==> src/rtl/fft8_sequencer.sv <==
// fft8_sequencer
// Controller for an 8-point radix-2 decimation-in-time FFT that time-shares
// one external combinational butterfly. Samples are loaded in bit-reversed
// order, 3 stages x 4 butterflies run one per cycle in place, and bins are
// streamed out in natural order.
//
// Handshakes: a transfer happens on a rising edge where valid and ready are
// both high. The producer holds data stable while valid is high and ready is
// low. in_ready_o depends only on state; out_valid_o never waits for
// out_ready_i.
//
// Ports:
//   clk, rst_n                 clock, asynchronous active-low reset
//   in_valid_i/in_ready_o      input sample stream, in_real_i/in_imag_i
//   out_valid_o/out_ready_i    output bin stream, out_real_o/out_imag_o,
//                              out_index_o (bin k), out_last_o (k==7)
//   busy_o                     high while the butterflies run
//   bf_a_*/bf_b_*/bf_w_*       operands and twiddle to the butterfly
//   bf_y0_*/bf_y1_*            butterfly results, written back in place
//   dbg_state_o                FSM state for observation
module fft8_sequencer #(
  parameter int DATA_W  = 16,
  parameter int COEFF_W = 16
) (
  input  logic               clk,
  input  logic               rst_n,
  input  logic               in_valid_i,
  output logic               in_ready_o,
  input  logic [DATA_W-1:0]  in_real_i,
  input  logic [DATA_W-1:0]  in_imag_i,
  output logic               out_valid_o,
  input  logic               out_ready_i,
  output logic [DATA_W-1:0]  out_real_o,
  output logic [DATA_W-1:0]  out_imag_o,
  output logic [2:0]         out_index_o,
  output logic               out_last_o,
  output logic               busy_o,
  output logic [DATA_W-1:0]  bf_a_real_o,
  output logic [DATA_W-1:0]  bf_a_imag_o,
  output logic [DATA_W-1:0]  bf_b_real_o,
  output logic [DATA_W-1:0]  bf_b_imag_o,
  output logic [COEFF_W-1:0] bf_w_real_o,
  output logic [COEFF_W-1:0] bf_w_imag_o,
  input  logic [DATA_W-1:0]  bf_y0_real_i,
  input  logic [DATA_W-1:0]  bf_y0_imag_i,
  input  logic [DATA_W-1:0]  bf_y1_real_i,
  input  logic [DATA_W-1:0]  bf_y1_imag_i,
  output logic [1:0]         dbg_state_o
);

  typedef enum logic [1:0] {
    ST_LOAD    = 2'd0,
    ST_COMPUTE = 2'd1,
    ST_UNLOAD  = 2'd2
  } state_t;

  // Twiddles are given for 16-bit coefficients and rescaled for other widths.
  localparam int TW_SH = COEFF_W - 16;

  function automatic logic [COEFF_W-1:0] tw_scale(input int v);
    int r;
    if (TW_SH >= 0) r = v <<< TW_SH;
    else            r = v >>> (-TW_SH);
    return COEFF_W'(r);
  endfunction

  localparam logic [COEFF_W-1:0] W_POS  = tw_scale(32767);
  localparam logic [COEFF_W-1:0] W_R707 = tw_scale(23170);
  localparam logic [COEFF_W-1:0] W_N707 = tw_scale(-23170);
  localparam logic [COEFF_W-1:0] W_NEG  = tw_scale(-32768);

  state_t            state_q, state_d;
  logic [2:0]        cnt_q, cnt_d;   // input sample number
  logic [1:0]        j_q, j_d;       // butterfly within stage
  logic [1:0]        s_q, s_d;       // stage
  logic [2:0]        k_q, k_d;       // output bin
  logic [DATA_W-1:0] bank_re_q [8];
  logic [DATA_W-1:0] bank_im_q [8];
  logic [DATA_W-1:0] bank_re_d [8];
  logic [DATA_W-1:0] bank_im_d [8];

  logic [2:0] top, bot;
  logic [1:0] tw_idx;

  // Butterfly addressing. In LOAD/UNLOAD s=j=0, so top/bot sit on 0/1.
  always_comb begin
    top    = {j_q, 1'b0};
    bot    = {j_q, 1'b1};
    tw_idx = 2'd0;
    unique case (s_q)
      2'd1: begin
        top    = {j_q[1], 1'b0, j_q[0]};
        bot    = {j_q[1], 1'b1, j_q[0]};
        tw_idx = {j_q[0], 1'b0};
      end
      2'd2: begin
        top    = {1'b0, j_q};
        bot    = {1'b1, j_q};
        tw_idx = j_q;
      end
      default: ;
    endcase
  end

  always_comb begin
    bf_w_real_o = W_POS;
    bf_w_imag_o = '0;
    unique case (tw_idx)
      2'd1: begin bf_w_real_o = W_R707; bf_w_imag_o = W_N707; end
      2'd2: begin bf_w_real_o = '0;     bf_w_imag_o = W_NEG;  end
      2'd3: begin bf_w_real_o = W_N707; bf_w_imag_o = W_N707; end
      default: ;
    endcase
  end

  assign bf_a_real_o = bank_re_q[top];
  assign bf_a_imag_o = bank_im_q[top];
  assign bf_b_real_o = bank_re_q[bot];
  assign bf_b_imag_o = bank_im_q[bot];

  always_comb begin
    state_d   = state_q;
    cnt_d     = cnt_q;
    j_d       = j_q;
    s_d       = s_q;
    k_d       = k_q;
    bank_re_d = bank_re_q;
    bank_im_d = bank_im_q;
    unique case (state_q)
      ST_LOAD: begin
        if (in_valid_i) begin
          // Bit-reversed placement so the DIT stages run in natural order.
          bank_re_d[{cnt_q[0], cnt_q[1], cnt_q[2]}] = in_real_i;
          bank_im_d[{cnt_q[0], cnt_q[1], cnt_q[2]}] = in_imag_i;
          cnt_d = cnt_q + 3'd1;
          if (cnt_q == 3'd7) state_d = ST_COMPUTE;
        end
      end
      ST_COMPUTE: begin
        bank_re_d[top] = bf_y0_real_i;
        bank_im_d[top] = bf_y0_imag_i;
        bank_re_d[bot] = bf_y1_real_i;
        bank_im_d[bot] = bf_y1_imag_i;
        j_d = j_q + 2'd1;
        if (j_q == 2'd3) begin
          if (s_q == 2'd2) begin
            s_d     = 2'd0;
            state_d = ST_UNLOAD;
          end else begin
            s_d = s_q + 2'd1;
          end
        end
      end
      ST_UNLOAD: begin
        if (out_ready_i) begin
          k_d = k_q + 3'd1;
          if (k_q == 3'd7) state_d = ST_LOAD;
        end
      end
      default: state_d = ST_LOAD;
    endcase
  end

  always_ff @(posedge clk or negedge rst_n) begin
    if (!rst_n) begin
      state_q <= ST_LOAD;
      cnt_q   <= '0;
      j_q     <= '0;
      s_q     <= '0;
      k_q     <= '0;
      for (int i = 0; i < 8; i++) begin
        bank_re_q[i] <= '0;
        bank_im_q[i] <= '0;
      end
    end else begin
      state_q   <= state_d;
      cnt_q     <= cnt_d;
      j_q       <= j_d;
      s_q       <= s_d;
      k_q       <= k_d;
      bank_re_q <= bank_re_d;
      bank_im_q <= bank_im_d;
    end
  end

  assign in_ready_o  = (state_q == ST_LOAD);
  assign busy_o      = (state_q == ST_COMPUTE);
  assign out_valid_o = (state_q == ST_UNLOAD);
  assign out_real_o  = bank_re_q[k_q];
  assign out_imag_o  = bank_im_q[k_q];
  assign out_index_o = k_q;
  assign out_last_o  = (state_q == ST_UNLOAD) && (k_q == 3'd7);
  assign dbg_state_o = state_q;

endmodule

==> config.mk <==
export PLATFORM = asap7
export DESIGN_NAME = fft8_sequencer
export DESIGN_NICKNAME = d
export VERILOG_FILES = /design/src/rtl/fft8_sequencer.sv
export SDC_FILE = /design/constraint.sdc
export NUM_CORES = 1
export LEC_CHECK = 0
export BUFFER_PORTS_ARGS = -buffer_cell BUFx4_ASAP7_75t_R
export CORE_AREA = 1 1 25.1 25.3
export CORNER = BC
export CTS_CLUSTER_SIZE = 10
export DETAILED_ROUTE_END_ITERATION = 6
export DIE_AREA = 0 0 26.1 26.3
export HOLD_SLACK_MARGIN = 6.0
export PLACE_DENSITY_LB_ADDON = 0.15
export SLEW_MARGIN = 40
export SYNTH_ARGS = -nofsm -noshare
export SYNTH_HDL_FRONTEND = slang
export SYNTH_SLANG_ARGS = --single-unit
==> constraint.sdc <==
# times in ps, capacitances in fF
create_clock -name clk -period 280 [get_ports clk]
set_input_delay 28 -clock clk [delete_from_list [all_inputs] [get_ports clk]]
set_output_delay 28 -clock clk [all_outputs]
set_load 0.5 [all_outputs]
Yosys cells after proc, flatten, opt, wreduce, memory -nomap -nowiden

Cells that the tools add are included.

Logic and storage cells: 111
Output and inout bits: 137
Register bits after elaboration: 268

Mux-type cells: 47
Add/subtract/negate cells: 4
Bitwise operators: 4
Reductions and logical operators: 12
Order comparisons: 7
Equal/unequal tests: 16

Operator list:

| kind                                                                    | number |
|---|---|
| 128-bit bitwise mux                                                     | 6 |
| 128-bit case mux with 2 select lines                                    | 2 |
| 16-bit binary-select mux with 3-bit select                              | 6 |
| 128-bit 2-to-1 mux                                                      | 2 |
| 16-bit 2-to-1 mux                                                       | 15 |
| 16-bit demux with 3-bit select                                          | 3 |
| 16-bit case mux with 3 select lines                                     | 1 |
| 16-bit case mux with 2 select lines                                     | 1 |
| 4-bit greater-or-equal comparator, second input constant                | 4 |
| 3-bit NOT with 4-bit output                                             | 4 |
| 2-bit 2-to-1 mux                                                        | 7 |
| 4-bit by 1-bit < comparator with 1-bit output, second input constant    | 3 |
| 3-bit case mux with 2 select lines                                      | 2 |
| 2-bit == test, second input constant                                    | 5 |
| 2-bit by 1-bit inequality test with 1-bit output, second input constant | 5 |
| 2-bit AND reduction                                                     | 4 |
| 3-bit by 1-bit adder with 3-bit output, second input constant           | 2 |
| 2-bit by 1-bit == test with 1-bit output, second input constant         | 3 |
| 3-bit == test, second input constant                                    | 2 |
| 2-bit case mux with 3 select lines                                      | 1 |
| 6-bit AND reduction                                                     | 1 |
| 2-bit by 1-bit adder with 2-bit output, second input constant           | 2 |
| 1-bit logical AND                                                       | 4 |
| 2-bit case mux with 2 select lines                                      | 1 |
| 4 further kinds                                                         | 4 |

Logic depth before layout (Yosys ltp)

Gate-level depths: netlist of the first run.

Depth in word-level cells: 10
Mapped depth: 9
Mapped depth without buffers: 6

Worst setup path before layout of the first run

Ideal clock, no wire load.

Path kind: register to output
From: register j_q[0]
To: output port bf_w_real_o[10]
Setup slack: 43.5 ps
Arrival time: 208.5 ps
Stages on the path, launching flop included: 10
Path buffers: 6
Cell sequence: DFFASRHQNx1 BUFx3 INVx3 BUFx2 BUFx2 BUFx2 AO22x1 BUFx2 NAND2x1 BUFx2

Word-level cells in the longest chain between the ends: 3
Elaborated cells between the ends (all ways): 5

RTL lines:

| what                                                                             | line | RTL |
|---|---|---|
| from (decl)                                                                      | 74   | `logic [1:0] j_q, j_d;` |
| from (signal assigned)                                                           | 178  | `j_q <= j_d;` |
| 2-bit case mux with 2 select lines (*)                                           | 90   | `unique case (s_q)` |
| 2-bit == test / 2-bit by 1-bit == test with 1-bit output (equally long branches) | 108  | `unique case (tw_idx)` |
| 16-bit case mux with 3 select lines (*)                                          | 108  |  |
| to (decl)                                                                        | 42   | `output logic [COEFF_W-1:0] bf_w_real_o,` |

Every way passes the cells marked *; elsewhere a longest branch is shown, timed or not.

Final worst setup path of the first run

From: register j_q[0]
To: output port bf_a_imag_o[4]

Word-level cells in the longest chain between the ends: 5

RTL lines:

| what                                                 | line | RTL |
|---|---|---|
| 3-bit case mux with 2 select lines                   | 90   |  |
| 3-bit NOT with 4-bit output (implied by the code)    | 117  | `assign bf_a_imag_o = bank_im_q[top];` |
| 16-bit binary-select mux with 3-bit select           | 117  |  |
| 16-bit 2-to-1 mux (implied by the code) (2 in a row) | 117  |  |
| to (decl)                                            | 39   | `output logic [DATA_W-1:0] bf_a_imag_o,` |

Every way passes these cells. The select of a mux whose other input is x is not followed.

==> reports/qor.yml, run 1 <==
grt:
  grt.total_usage: 0.2510
  grt_pass1_wl_um: 20790
  grt_overflow: 0
  grt-busiest-layer: "M2"
  first_global_vias: 31810
  use_m2: 0.5170
  m4_usage: 0.1915
  grt_max_degree: 80
  gr-usage-m3: 0.4629
synthesis:
  synth-main-ff-cell: "DFFASRHQNx1"
  yosysTopAreaCell: "DFFASRHQNx1"
  yosysSeqAreaShare: 0.2893
  yosys-top-cells-area: "DFFASRHQNx1 (29%), AO21x1 (14%), OA21x2 (8.0%), BUFx2 (6.6%), OA211x2 (6.3%)"
  yosys.area.top_type_share: 0.2893
  ys_ff_latch: 268
  yosys.cell_types.count: 44
  synthesis.area_um2: 351.1
  avgSynthCellArea_um2: 0.1213
  async_flop_share: 1.000
  yosysWarnings: 1
  postSynthCellCount: 2896
pwr:
  p_sw_mw: 10.30
  internal-power_mw: 13.05
  switching_share: 0.4409
  p_per_area_nw_per_um2: 52850
  p_leak_nw: 258.3
  pwr-share-seq: 0.155
  p_comb_frac: 0.776
  peakVddDrop_mv: 20.71
  p_clk_frac: 0.069
final_layout:
  nets: 3731
  mostFrequentLayoutCells: "AO21x1 (537), OA21x2 (274), DFFASRHQNx1 (268), TIEHIx1 (268), BUFx2 (242)"
  multi_input_area_um2: 215.0
  drive_above_1_share: 0.4046
  area.growth.synth_to_final_pct: 25.83
  antenna_cells: 0
  fin_area_um2: 441.8
  fill_cells: 2747
  layout_commonest_cell: "AO21x1"
  final-seq-area_um2: 101.6
sta:
  min_period_over_period: 1.222
  tightestPinTransition_ps: 183.8
  hold_viol_final: 0
  rsz0062_at_grt: "yes"
  timing.final.ws_setup_ps: -62.13
  slew_headroom: 0.4257
  fin_skew_ps: 9.447
  period_needed_ps: 342.1
  drv_slew: 0
  finalSetupViolations: 154
  fmax_mhz: 2923
placement:
  placed_area_um2: 380.8
  place_ws_ps: 5.032
  gp_congestion: 0.6772
  dp_hpwl_um: 9373
  numPortBuffers: 230
floorplanning:
  core-area_um2: 577.4
  die_w_um: 26.10
  ios: 237
  start_util: 0.6081
  rows: 89
  die_height_um: 26.30
  fp.dieArea_um2: 686.4
clock_network:
  root_buffer: "BUFx8"
  cts_tree: "done"
  path_clk_slew_ps: 10
  htree_levels: 1
  clk_latency_ps: 78
  cts_buffers: 30
  cts_sinks: 268
  cts.path.max_buffers: 3
critical_path:
  cp_slowest_cell: "DFFASRHQNx1"
  cp_max_fo: 44
  cp.required_ps: 252
  cpMostUsedCell: "AO21x1"
  cpPeakStageDelay_ps: 43
  reg2reg_depth: 9
  criticalPathCategory: "reg -> out"
  crit_chain: "BUFx3 > BUFx6f > BUFx12f > AND2x2 > AO21x1 > NAND2x1 > OA211x2 > AO21x1 > BUFx4f"
  critPathArrivalTime_ps: 314
  cp-end-kind: "primary output"
  start_kind: "flip-flop"
run_status:
  status: "finished, violations left"
  violations: "negative setup slack"
drt:
  first_pass_iters: 5
  drc: 0
  wl_per_cell_um: 4.027
  route.vias.total: 38880
  drt_iter0_markers: 1726
  ant_nets: 0
  routed_wl_um: 15340
  vias_per_cell: 10.21
run:
  drv_cap: 0
worst_hold_path:
  hold_path.class: "in -> async"
==> metrics by stage <==
stage	power (mW)	instances	setup TNS, ps	hold WS, ps	utilization
final	23.35	3809	-4182	4.095	0.7652
after global routing	23.49	3809	-4331	7.213	0.7652
after CTS	22.03	3772	-3502	6.033	0.7504
after detailed placement	18.33	3367	0	34.31	0.6595
after global placement	18.17	3367	0	34.09	0.6595
after floorplan	14.93	3168	0	11.10	-
==> cell usage after synthesis (all sizes together) (28+ instances only) <==
| master | count |
|---|---|
| NOR2 | 41 |
| DFFASRHQN | 268 |
| OAI22 | 32 |
| AO222 | 46 |
| OAI21 | 40 |
| BUF | 356 |
| OR3 | 132 |
| OA21 | 274 |
| NAND2 | 141 |
| AOI22 | 29 |
| AO21 | 543 |
| NOR3 | 28 |
| INV | 238 |
| AOI21 | 31 |
| AND2 | 60 |
| AO32 | 121 |
| AO22 | 37 |
| AND3 | 170 |
| OA211 | 190 |
| AO221 | 58 |
==> layout make-up <==
class,instances,area share
Clock buffer,32,0.02191
Inverter,238,0.02445
Multi-Input combinational cell,2035,0.4865
Sequential cell,268,0.2299
Tap cell,178,0.01175
Tie cell,274,0.02712
Timing Repair Buffer,784,0.1984
==> final timing paths <==
check                                        endpoint                      start  slack [ps]
max                                    bf_a_imag_o[4]         j_q[0]$_DFFE_PN0P_         -62
min                         bank_re_q[72]$_DFFE_PN0P_                      rst_n           4
max reg2reg                bank_im_q[109]$_DFFE_PN0P_         s_q[1]$_DFFE_PN0P_          -7
min reg2reg                 bank_re_q[70]$_DFFE_PN0P_  bank_re_q[70]$_DFFE_PN0P_          47
max in group asynchronous   bank_im_q[43]$_DFFE_PN0P_                      rst_n         209
min in group clk            bank_im_q[71]$_DFFE_PN0P_            bf_y1_imag_i[7]           8
==> per-layer routing <==
| layer | vias to the layer above | wire (µm) |
|---|---|---|
| M7 | - | 8 |
| M6 | 6 | 196 |
| M5 | 146 | 928 |
| M4 | 1245 | 4207 |
| M3 | 6486 | 6568 |
| M2 | 19100 | 3429 |
| M1 | 11900 | - |
==> cell families after synthesis <==
group,share of synthesized area
AO/OA/AOI/OAI,0.4456
buffers and inverters,0.1062
AND/OR/NAND/NOR,0.1554
flip-flops,0.2893
XOR/XNOR,0.003197
other,0.0002491
==> state kept, by name (all words and copies together) (netlist names) <==
| name | flops |
|---|---|
| bank_im_q | 128 |
| bank_re_q | 128 |
| cnt_q | 3 |
| dbg_state_o | 2 |
| j_q | 2 |
| out_index_o | 3 |
| s_q | 2 |
==> what timing repair did <==
action | CTS | global route
pin swaps | 143 | 170
hold endpoints to repair | 304 | 1
setup endpoints to repair | 111 | 238
gates resized for setup | 357 | 164
gates cloned | 48 | 12
setup buffers | 87 | 34
hold buffers | 240 | 1
==> critical path, delay by kind of cell, from the launching register on <==
| family | cells | cell delay [ps] |
|---|---|---|
| AO/OA/AOI/OAI | 3 | 56 |
| flip-flops | 1 | 43 |
| buffers and inverters | 4 | 76 |
| AND/OR/NAND/NOR | 2 | 38 |
==> power by group through the flow <==
stage / combinational [mW] / sequential (mW) / clock, mW
6_report: 18.1 / 3.61 / 1.61
3_5_place_dp: 14.8 / 3.56 / 0
3_3_place_gp: 14.6 / 3.55 / 0
5_1_grt: 18.2 / 3.62 / 1.63
4_1_cts: 16.9 / 3.54 / 1.59
2_1_floorplan: 11.5 / 3.39 / 0
Power figures use the tool's default switching activity.
==> inputs of run 2 (changes only) <==
==> constraint.sdc (replaced) <==
# times in ps, capacitances in fF
create_clock -name clk -period 280 [get_ports clk]
set_input_delay 42 -clock clk [delete_from_list [all_inputs] [get_ports clk]]
set_output_delay 42 -clock clk [all_outputs]
set_load 0.5 [all_outputs]
==> run 2 against run 1 <==
The run still ends with negative setup slack unresolved. Hold slack gained 3.4 ps. Worst setup slack worse by 18 ps. Via count shrank 3.8%. Register-to-register slack got worse by 2 ps. Global-route usage down 1.3 points. First-iteration DRC count down 4.9%. Largest power group unchanged.
==> reports/qor.yml, run 2 (synthesized netlist as in run 1, its figures left out) <==
drt:
  wl_m2_um: 3418  # -0.32%
  route.vias.total: 37400  # -3.8%
  drc: 0  # unchanged
  ant_nets: 0  # unchanged
  vias_per_cell: 10.30  # +0.91%
  routed_wl_um: 14630  # -4.6%
  wl_m4_um: 3795  # -9.8%
  wl_per_cell_um: 4.030  # about the same
  wl_m3_um: 6341  # -3.5%
  first_pass_iters: 5  # unchanged
  drt_iter0_markers: 1642  # -4.9%
final_layout:
  final-seq-area_um2: 101.6  # unchanged
  mostFrequentLayoutCells: "AO21x1 (542), OA21x2 (274), DFFASRHQNx1 (268), TIEHIx1 (268), INVx1 (228)"
  antenna_cells: 0  # unchanged
  drive_above_1_share: 0.3724  # -0.03214
  nets: 3553  # -4.8%
  fin_area_um2: 426.5  # -3.5%
  fill_cells: 2879  # +4.8%
  layout_commonest_cell: "AO21x1"
  area.growth.synth_to_final_pct: 21.45
  reg_top3: "bank_im_q (128), bank_re_q (128)"
  multi_input_area_um2: 214.6  # -0.14%
clock_network:
  cts.path.max_buffers: 3  # unchanged
  htree_levels: 1  # unchanged
  path_clk_slew_ps: 10  # about the same
  cts_buffers: 30  # unchanged
  clk_latency_ps: 79  # about the same
  cts_sinks: 268  # unchanged
  cts_tree: "done"
  root_buffer: "BUFx8"
sta:
  drv_slew: 0  # unchanged
  finalSetupViolations: 150  # -2.6%
  min_period_over_period: 1.287  # +0.06496
  tightestPinTransition_ps: 189.5  # +5.738 ps
  fin_skew_ps: 9.384  # -0.06289 ps
  slew_headroom: 0.4078  # -0.01793
  period_needed_ps: 360.3  # +18.19 ps
  timing.final.ws_setup_ps: -80.32  # -18.19 ps
  hold_viol_final: 0  # unchanged
  whs_ps: 7.465  # +3.371 ps
  tns_ps: -6347  # -2165 ps
  rsz0062_at_grt: "yes"
  fmax_mhz: 2775  # -5.0%
critical_path:
  rr_endpoint: "bank_re_q[30]$_DFFE_PN0P_"
  r2r_start: "s_q[0]$_DFFE_PN0P_"
  start_kind: "flip-flop"
  critPathArrivalTime_ps: 318  # +4 ps
  cp-end-kind: "primary output"
  endpoint: "bf_a_real_o[3]"
  reg2reg_setup_slack_ps: -9  # -2 ps
  reg2reg_depth: 9  # unchanged
  cp_top_family: "flip-flops"
  cp_max_fo: 46  # +4.5%
  cp_num_buf_inv: 3  # -1
  crit_chain: "BUFx3 > BUFx12f > AND2x4 > AO21x1 > NAND2x1 > OA211x2 > AO21x1 > BUFx4"
  criticalPathCategory: "reg -> out"
  cp_slowest_cell: "DFFASRHQNx1"
  critical_path_depth: 8  # -1
  cpPeakStageDelay_ps: 60  # +17 ps
  crit_start: "j_q[0]$_DFFE_PN0P_"
  cp.required_ps: 238  # -14 ps
  cpMostUsedCell: "AO21x1"
grt:
  grt_max_degree: 89  # +11%
  first_global_vias: 31000  # -2.6%
  grt_pass1_wl_um: 19720  # -5.1%
  grt_overflow: 0  # unchanged
  grt.total_usage: 0.2385  # -0.01257
pwr:
  peakVddDrop_mv: 24.70  # +19%
  p_leak_nw: 247.4  # -4.2%
  p_per_area_nw_per_um2: 52920  # +0.13%
  p_total_mw: 22.57  # -3.4%
floorplanning:
  die_w_um: 26.10  # unchanged
  fp.dieArea_um2: 686.4  # unchanged
  start_util: 0.6081  # unchanged
  rows: 89  # unchanged
  die_height_um: 26.30  # unchanged
  core-area_um2: 577.4  # unchanged
  ios: 237  # unchanged
placement:
  placed_area_um2: 383.1  # +0.60%
  numPortBuffers: 230  # unchanged
  dp_hpwl_um: 9348  # -0.27%
  place_ws_ps: -2.830  # -7.862 ps
  gp_congestion: 0.6778  # about the same
run_status:
  violations: "negative setup slack"
  status: "finished, violations left"
run:
  drv_cap: 0  # unchanged
worst_hold_path:
  hold_path.class: "in -> reg"
[run 2: timing repair]
action,4_1_cts,5_1_grt
setup buffers,58,21
pin swaps,87,100
hold buffers,92,1
gates cloned,34,16
gates resized for setup,268,160
setup endpoints to repair,132,189
endpoints found under the hold margin,146,1
[run 2: power breakdown]
part / switching, mW / total [mW] / leakage [nW] / internal (mW)
logic: 8.47 / 17.4 / 206 / 8.90
registers: 0.883 / 3.58 / 31.4 / 2.70
clock network: 0.624 / 1.61 / 9.74 / 0.990
total: 9.98 / 22.6 / 247 / 12.6
[run 2: worst reg2reg max path, stage delays in order, from the launching register on]
cell	delay [ps]
DFFASRHQNx1	45
BUFx6f	19
XNOR2x2	39
BUFx6f	20
BUFx3	17
AND2x2	22
OA31x2	29
BUFx6f	23
AO21x1	39
OA21x2	16
[run 2: layout make-up]
class,instances,share of cell area
tie,274,0.02810
tap,178,0.01217
sequential,268,0.2382
multi-input combinational,2032,0.5033
timing repair buffer,609,0.1703
inverter,238,0.02520
clock buffer,32,0.02270
[run 2: stage by stage]
| step | std cells | utilization |
|---|---|---|
| floorplan | 3168 | - |
| global placement | 3385 | 0.6634 |
| detailed placement | 3385 | 0.6634 |
| CTS | 3601 | 0.7237 |
| global route | 3631 | 0.7385 |
| finish | 3631 | 0.7385 |
[run 2: metal layers]
metal / vias up / share of wire / track usage
M4: 1241 / 0.26 / 0.1723
M5: 160 / 0.061 / 0.07770
M3: 5979 / 0.43 / 0.4397
M1: 11540 / - / -
M7: - / 0.0016 / 0.002496
M2: 18460 / 0.23 / 0.4878
M6: 15 / 0.011 / 0.01061
[run 2: how the worst min path moves through the flow]
stage,start,end,slack [ps],cells past startpoint
after floorplan,rst_n,bank_im_q[0]$_DFFE_PN0P_,25,0
after global placement,bank_im_q[64]$_DFFE_PN0P_,bank_im_q[64]$_DFFE_PN0P_,44,1
after detailed placement,bank_im_q[64]$_DFFE_PN0P_,bank_im_q[64]$_DFFE_PN0P_,45,1
after CTS,bf_y0_real_i[1],bank_re_q[65]$_DFFE_PN0P_,6,3
after global routing,in_imag_i[15],bank_im_q[127]$_DFFE_PN0P_,6,3
final,bf_y1_real_i[7],bank_re_q[71]$_DFFE_PN0P_,7,4
